**src/rtl/g_exor.sv**
```systemverilog
// Bitwise XOR of two operands: combinational result plus a registered, qualified
// copy with parity, mismatch popcount and a saturating mismatch-sample counter.
module g_exor #(
    parameter int WIDTH = 1,
    parameter int CNT_W = 16,
    localparam int DW   = $clog2(WIDTH + 1)
) (
    input  logic             i_clk,
    input  logic             i_rst,
    input  logic [WIDTH-1:0] i_a,
    input  logic [WIDTH-1:0] i_b,
    input  logic             i_in_valid,
    output logic [WIDTH-1:0] o_y,
    output logic [WIDTH-1:0] o_y_q,
    output logic             o_out_valid,
    output logic             o_par_q,
    output logic [DW-1:0]    o_diff_q,
    output logic [CNT_W-1:0] o_mis_cnt
);

    logic [WIDTH-1:0] w_x;
    logic [DW-1:0]    w_pop;
    logic             w_par;
    logic             w_sat;

    logic [WIDTH-1:0] r_y_q;
    logic             r_out_valid;
    logic             r_par_q;
    logic [DW-1:0]    r_diff_q;
    logic [CNT_W-1:0] r_mis_cnt;

    // y is a pure function of the operands, never touched by clock or reset
    assign w_x   = i_a ^ i_b;
    assign o_y   = w_x;
    assign w_par = ^w_x;
    assign w_sat = &r_mis_cnt;

    always_comb begin
        w_pop = '0;
        for (int i = 0; i < WIDTH; i++)
            w_pop = w_pop + DW'(w_x[i]);
    end

    always_ff @(posedge i_clk) begin
        if (i_rst) begin
            r_y_q       <= '0;
            r_out_valid <= 1'b0;
            r_par_q     <= 1'b0;
            r_diff_q    <= '0;
            r_mis_cnt   <= '0;
        end else begin
            r_out_valid <= i_in_valid;
            // data registers hold their last sample while idle
            if (i_in_valid) begin
                r_y_q    <= w_x;
                r_par_q  <= w_par;
                r_diff_q <= w_pop;
                if ((|w_x) && !w_sat)
                    r_mis_cnt <= r_mis_cnt + CNT_W'(1);
            end
        end
    end

    assign o_y_q       = r_y_q;
    assign o_out_valid = r_out_valid;
    assign o_par_q     = r_par_q;
    assign o_diff_q    = r_diff_q;
    assign o_mis_cnt   = r_mis_cnt;

endmodule

```
**config.mk**
```make
export PLATFORM = ihp-sg13g2
export DESIGN_NAME = g_exor
export DESIGN_NICKNAME = d
export VERILOG_FILES = /design/src/rtl/g_exor.sv
export SDC_FILE = /design/constraint.sdc
export NUM_CORES = 1
export LEC_CHECK = 0
export ABC_AREA = 1
export BUFFER_PORTS_ARGS = -buffer_cell sg13g2_buf_2
export CAP_MARGIN = 10
export CORE_MARGIN = 24
export CORE_UTILIZATION = 49
export DETAILED_ROUTE_END_ITERATION = 7
export GPL_TIMING_DRIVEN = 0
export PLACE_DENSITY_LB_ADDON = 0.08
export SETUP_SLACK_MARGIN = 0.05
export SYNTH_ARGS = -nofsm -noshare
export SYNTH_HDL_FRONTEND = slang
export SYNTH_SLANG_ARGS = --single-unit
```
**constraint.sdc**
```tcl
create_clock -name i_clk -period 1.46 [get_ports i_clk]
set_clock_uncertainty 0.2 [all_clocks]
set_input_delay 0.219 -clock i_clk [delete_from_list [all_inputs] [get_ports i_clk]]
set_output_delay 0.219 -clock i_clk [all_outputs]
set_load 0.01 [all_outputs]
```
; ---- After elaboration in Yosys (flattened, before gate mapping)
; Index checks and enable logic that the tools add are counted.
[word_totals]
elab_cells = 9
reg_bits = 18
output_inout_bits = 21
in_bits = 5
[op_classes]
n_reduce_logical = 4
bitwise = 1
addsub = 1
[ops]
columns = op, count
row1 = adder 16 x 1 -> 16 bit (second input constant), 1
row2 = AND reduction 16 bit, 1
row3 = AND reduction 2 bit, 1
row4 = logical AND 1 bit, 1
row5 = zero test 1 bit, 1
row6 = bitwise XOR 1 bit, 1

; ---- Longest topological paths before layout
[logic_depth]
ltp_word = 4
ltp_mapped = 10
mapped_depth_nobuf = 10

; ---- Worst setup path before layout
; No wires, ideal clock.
[synth_path]
kind = register to register
startpoint = reg r_mis_cnt[0] (netlist: o_mis_cnt[0])
endpoint = reg r_mis_cnt[2] (netlist: o_mis_cnt[2])
required_time_ps = 1141
setup_ps = 119
synth_period_minus_slack_ps = 1496
arrival_ps = 1177
slack_ps = -36
path_buffers = 2
path_stages_with_launch = 10
cell_sequence = dfrbpq_1 -> nand2_2 -> nor3_2 -> nand4_1 -> nor3_2 -> nand4_1 -> buf_4 -> buf_8 -> nand3_1 -> nor2b_2
[synth_via]
elab_chain_len = 4
word_cells_on_any_way = 5
cone_classes = 1 x add/sub / 4 x reduce/logical
[synth_rtl]
columns = element, line
row1 = "start, declared", 30  ; logic [CNT_W-1:0] r_mis_cnt;
row2 = "start signal, assigned", 59  ; r_mis_cnt <= r_mis_cnt + CNT_W'(1);
row3 = "parallel branches: the longest is 4 deep, another holds adder 16 x 1 -> 16 bit", n/a
; Several ways; the timed one is not identified.
; A chain may end at the register's enable or synchronous reset.

; ---- Worst setup path in the final report
[layout_path]
startpoint = reg r_mis_cnt[1] (netlist: o_mis_cnt[1])
endpoint = reg r_mis_cnt[12] (netlist: o_mis_cnt[12])
; The elaborated chain is that of the path after synthesis.

==> impl_metrics.tcl <==
set metrics [dict create \
    status "finished, violations left" \
    violations "setup timing" \
    clockBufferDepth 2 \
    synth_top_area_cell "dfrbpq_1" \
    synthTopCellsByArea "dfrbpq_1, nand2_1, nand3_1" \
    cts_buffers 5 \
    layout_common_cells "buf_2, buf_1, inv_1, tiehi, nand2_1" \
    dp.final_hpwl_um 2990 \
    synth_simple_gate_area_frac 0.339 \
    power_frac_clock 0.191 \
    tritoncts "built" \
    mostFrequentLayoutCell "buf_2" \
    rsz0062_at_grt "true" \
    drv_fanout 0 \
    clkTransAtPathRegs_ns 0.05 \
    regArea_um2 891 \
    yosys_warnings 1 \
    antenna_found_initial 0 \
    clock_latency_ns 0.19 \
    globalplace.congestion 0.549 \
    critPathRequiredTime_ns 1.33 \
    min_period_ns 1.56 \
    htreeDepth 2 \
    clock_sinks 18 \
    crit_path_end_kind "register" \
    clockRootBuffer "buf_2" \
    core-area_um2 3540 \
    wl_um 4590 \
    overflow 0 \
    tightestPinTransition_ns 0.204 \
    rrSetupSlack_ns -0.1 \
    hold_path.class "input pin to register" \
    yosys_register_bits 18 \
    r2r-end "o_mis_cnt[12]" \
    min_to "o_y_q" \
    first_iter_violations 118 \
    worstSetupPathType "register to register" \
    synthXorXnorAreaFrac 0.0304 \
    synth_cells 133 \
    p_sw_frac 0.180 \
    wl_metal3_um 1800 \
    ys_types 23 \
    setup_viol 15 \
    seqPwrFrac 0.717 \
    metal4_length_um 336 \
    final_nets 224 \
    fin_hold_ws_ns 0.0934 \
    slew_violations 0 \
    multi_input_area_um2 909 \
    die_y_um 110 \
    hold_violations 0 \
    synth.avg_cell_area_um2 14.4 \
    dieWidth_um 110 \
    grt_pass1_vias 1128 \
    layout-drive-gt1-share 0.347 \
    synthesis.area_um2 1910 \
    ir_drop_mv 2.17 \
    synth_top_cell_area_share 0.462 \
    fill_cells 154 \
    r2r_start "o_mis_cnt[1]" \
    grtUsageTotal 0.0542 \
    cp.arrival_ns 1.43 \
    drt_pass1_iterations 4 \
    p_leak_nw 66.5 \
    timing.fmax_mhz 642 \
    synth_compound_area_frac 0.0769 \
    fp.dieArea_um2 12200 \
    layout_setup_ws_ns -0.0968 \
    core.rowCount 15 \
    cap_violations 0 \
    drc 0 \
    ant_nets 0 \
    ioPinCount 26 \
    pwr-share-comb 0.092 \
    hold_depth 3 \
    grt_start_max_net_pins 9 \
    vias 1151 \
    start_util 0.540 \
    grt_pass1_wl_um 7210 \
    muxShareOfSynthArea 0 \
    fin_crit_sh 1.07 \
    wl_metal2_um 2460 \
    cp_max_fo 3 \
    seq_area_frac_synth 0.462 \
    setup_tns_ns -0.871 \
    critPathLaunchType "register" \
    port_buffers 25 \
    slew_headroom 0.919 \
    n_tap_cell 0 \
    wl_per_cell_um 21.0 \
    viasPerCell 5.26 \
    rr_worst_depth 11 \
    syn2layout_area_growth_pct 44.3 \
    power-per-cell-area_nw_per_um2 348 \
    p_int_mw 0.787 \
    p_switching_mw 0.173 \
    min-delay-start "i_in_valid" \
    synth_comb_area_leader "simple AND/OR/NAND/NOR gates" \
    n_antenna_cell 0 \
]
layer usage:
metal	part of all wire	vias to the layer above	track usage
Metal1	-	589	-
Metal2	0.54	500	0.142
Metal3	0.39	62	0.0798
Metal4	0.073	0	0.00270
Metal5	0	-	0
cells in the mapped netlist (all sizes together):
cell type and count:
nor2 13, nand3 12, tiehi 1, a21oi 13, nor2b 7, nand4 4, o21ai 2, xor2 2
buf 6, dfrbpq 18, nand2b 2, nor3 8, xnor2 2, nand2 25, inv 18
critical path, stage by stage (launching register included):
cell and delay (ns):
dfrbpq_2 0.20, nand2_2 0.08, nor2_2 0.09, nand4_1 0.18, nor3_2 0.14, buf_2 0.12
nand3_1 0.13, nor2_2 0.10, inv_2 0.04, nor3_2 0.07, nor2b_1 0.05, nor2_1 0.06
metrics by stage:
stage | cell area, um^2 | cells | utilization | setup WS, ns | power, mW
2_1_floorplan | 2040 | 150 | - | -0.0122 | 0.743
6_report | 2760 | 219 | 0.779 | -0.0968 | 0.960
5_1_grt | 2760 | 219 | 0.779 | -0.216 | 0.999
4_1_cts | 2690 | 221 | 0.761 | -0.0703 | 0.961
3_3_place_gp | 2270 | 175 | 0.641 | -0.157 | 0.771
3_5_place_dp | 2290 | 178 | 0.647 | -0.339 | 0.776
logic make-up after synthesis:
family	after synthesis
xor gates and xnor gates	4
and+or+nand+nor	71
DFF	18
buffers and inverters	24
other	1
AOI/OAI and AO/OA	15
cell type report:
cell class	count	share of cell area
clock buffer	5	0.0165
tie	18	0.0474
timing repair buffer	62	0.217
multi-input combinational	90	0.330
inverter	18	0.0369
clock inverter	2	0.00395
sequential	18	0.323
buffer	6	0.0257
power by group through the flow:
stage          clock, mW  sequential [mW]  combinational (mW)
3_3_place_gp           0            0.699              0.0725
3_5_place_dp           0            0.700              0.0767
5_1_grt            0.213            0.687              0.0989
6_report           0.184            0.688              0.0883
2_1_floorplan          0            0.701              0.0425
4_1_cts            0.190            0.687              0.0836
sequential cells by signal, summed over array words and instances, names as in the netlist:
signal / flops
o_mis_cnt: 16
o_y_q: 1
o_out_valid: 1
worst max-delay path by stage:
stage | start | end | slack, ns
after floorplan | o_mis_cnt[3] | o_mis_cnt[2] | -0.01
after global placement | o_mis_cnt[0] | o_mis_cnt[13] | -0.16
after detailed placement | o_mis_cnt[0] | o_mis_cnt[13] | -0.34
after CTS | o_mis_cnt[1] | o_mis_cnt[2] | -0.07
after global routing | o_mis_cnt[0] | o_mis_cnt[12] | -0.22
final | o_mis_cnt[1] | o_mis_cnt[12] | -0.1
what timing repair did:
item | CTS | global route
resized for setup | 7 | 16
endpoints found under the hold margin | 4 | 0
hold buffers | 2 | 0
setup endpoints to repair | 16 | 16
setup buffers | 40 | 2
pin swaps | 14 | 13
(Power assumes the default switching activity.)
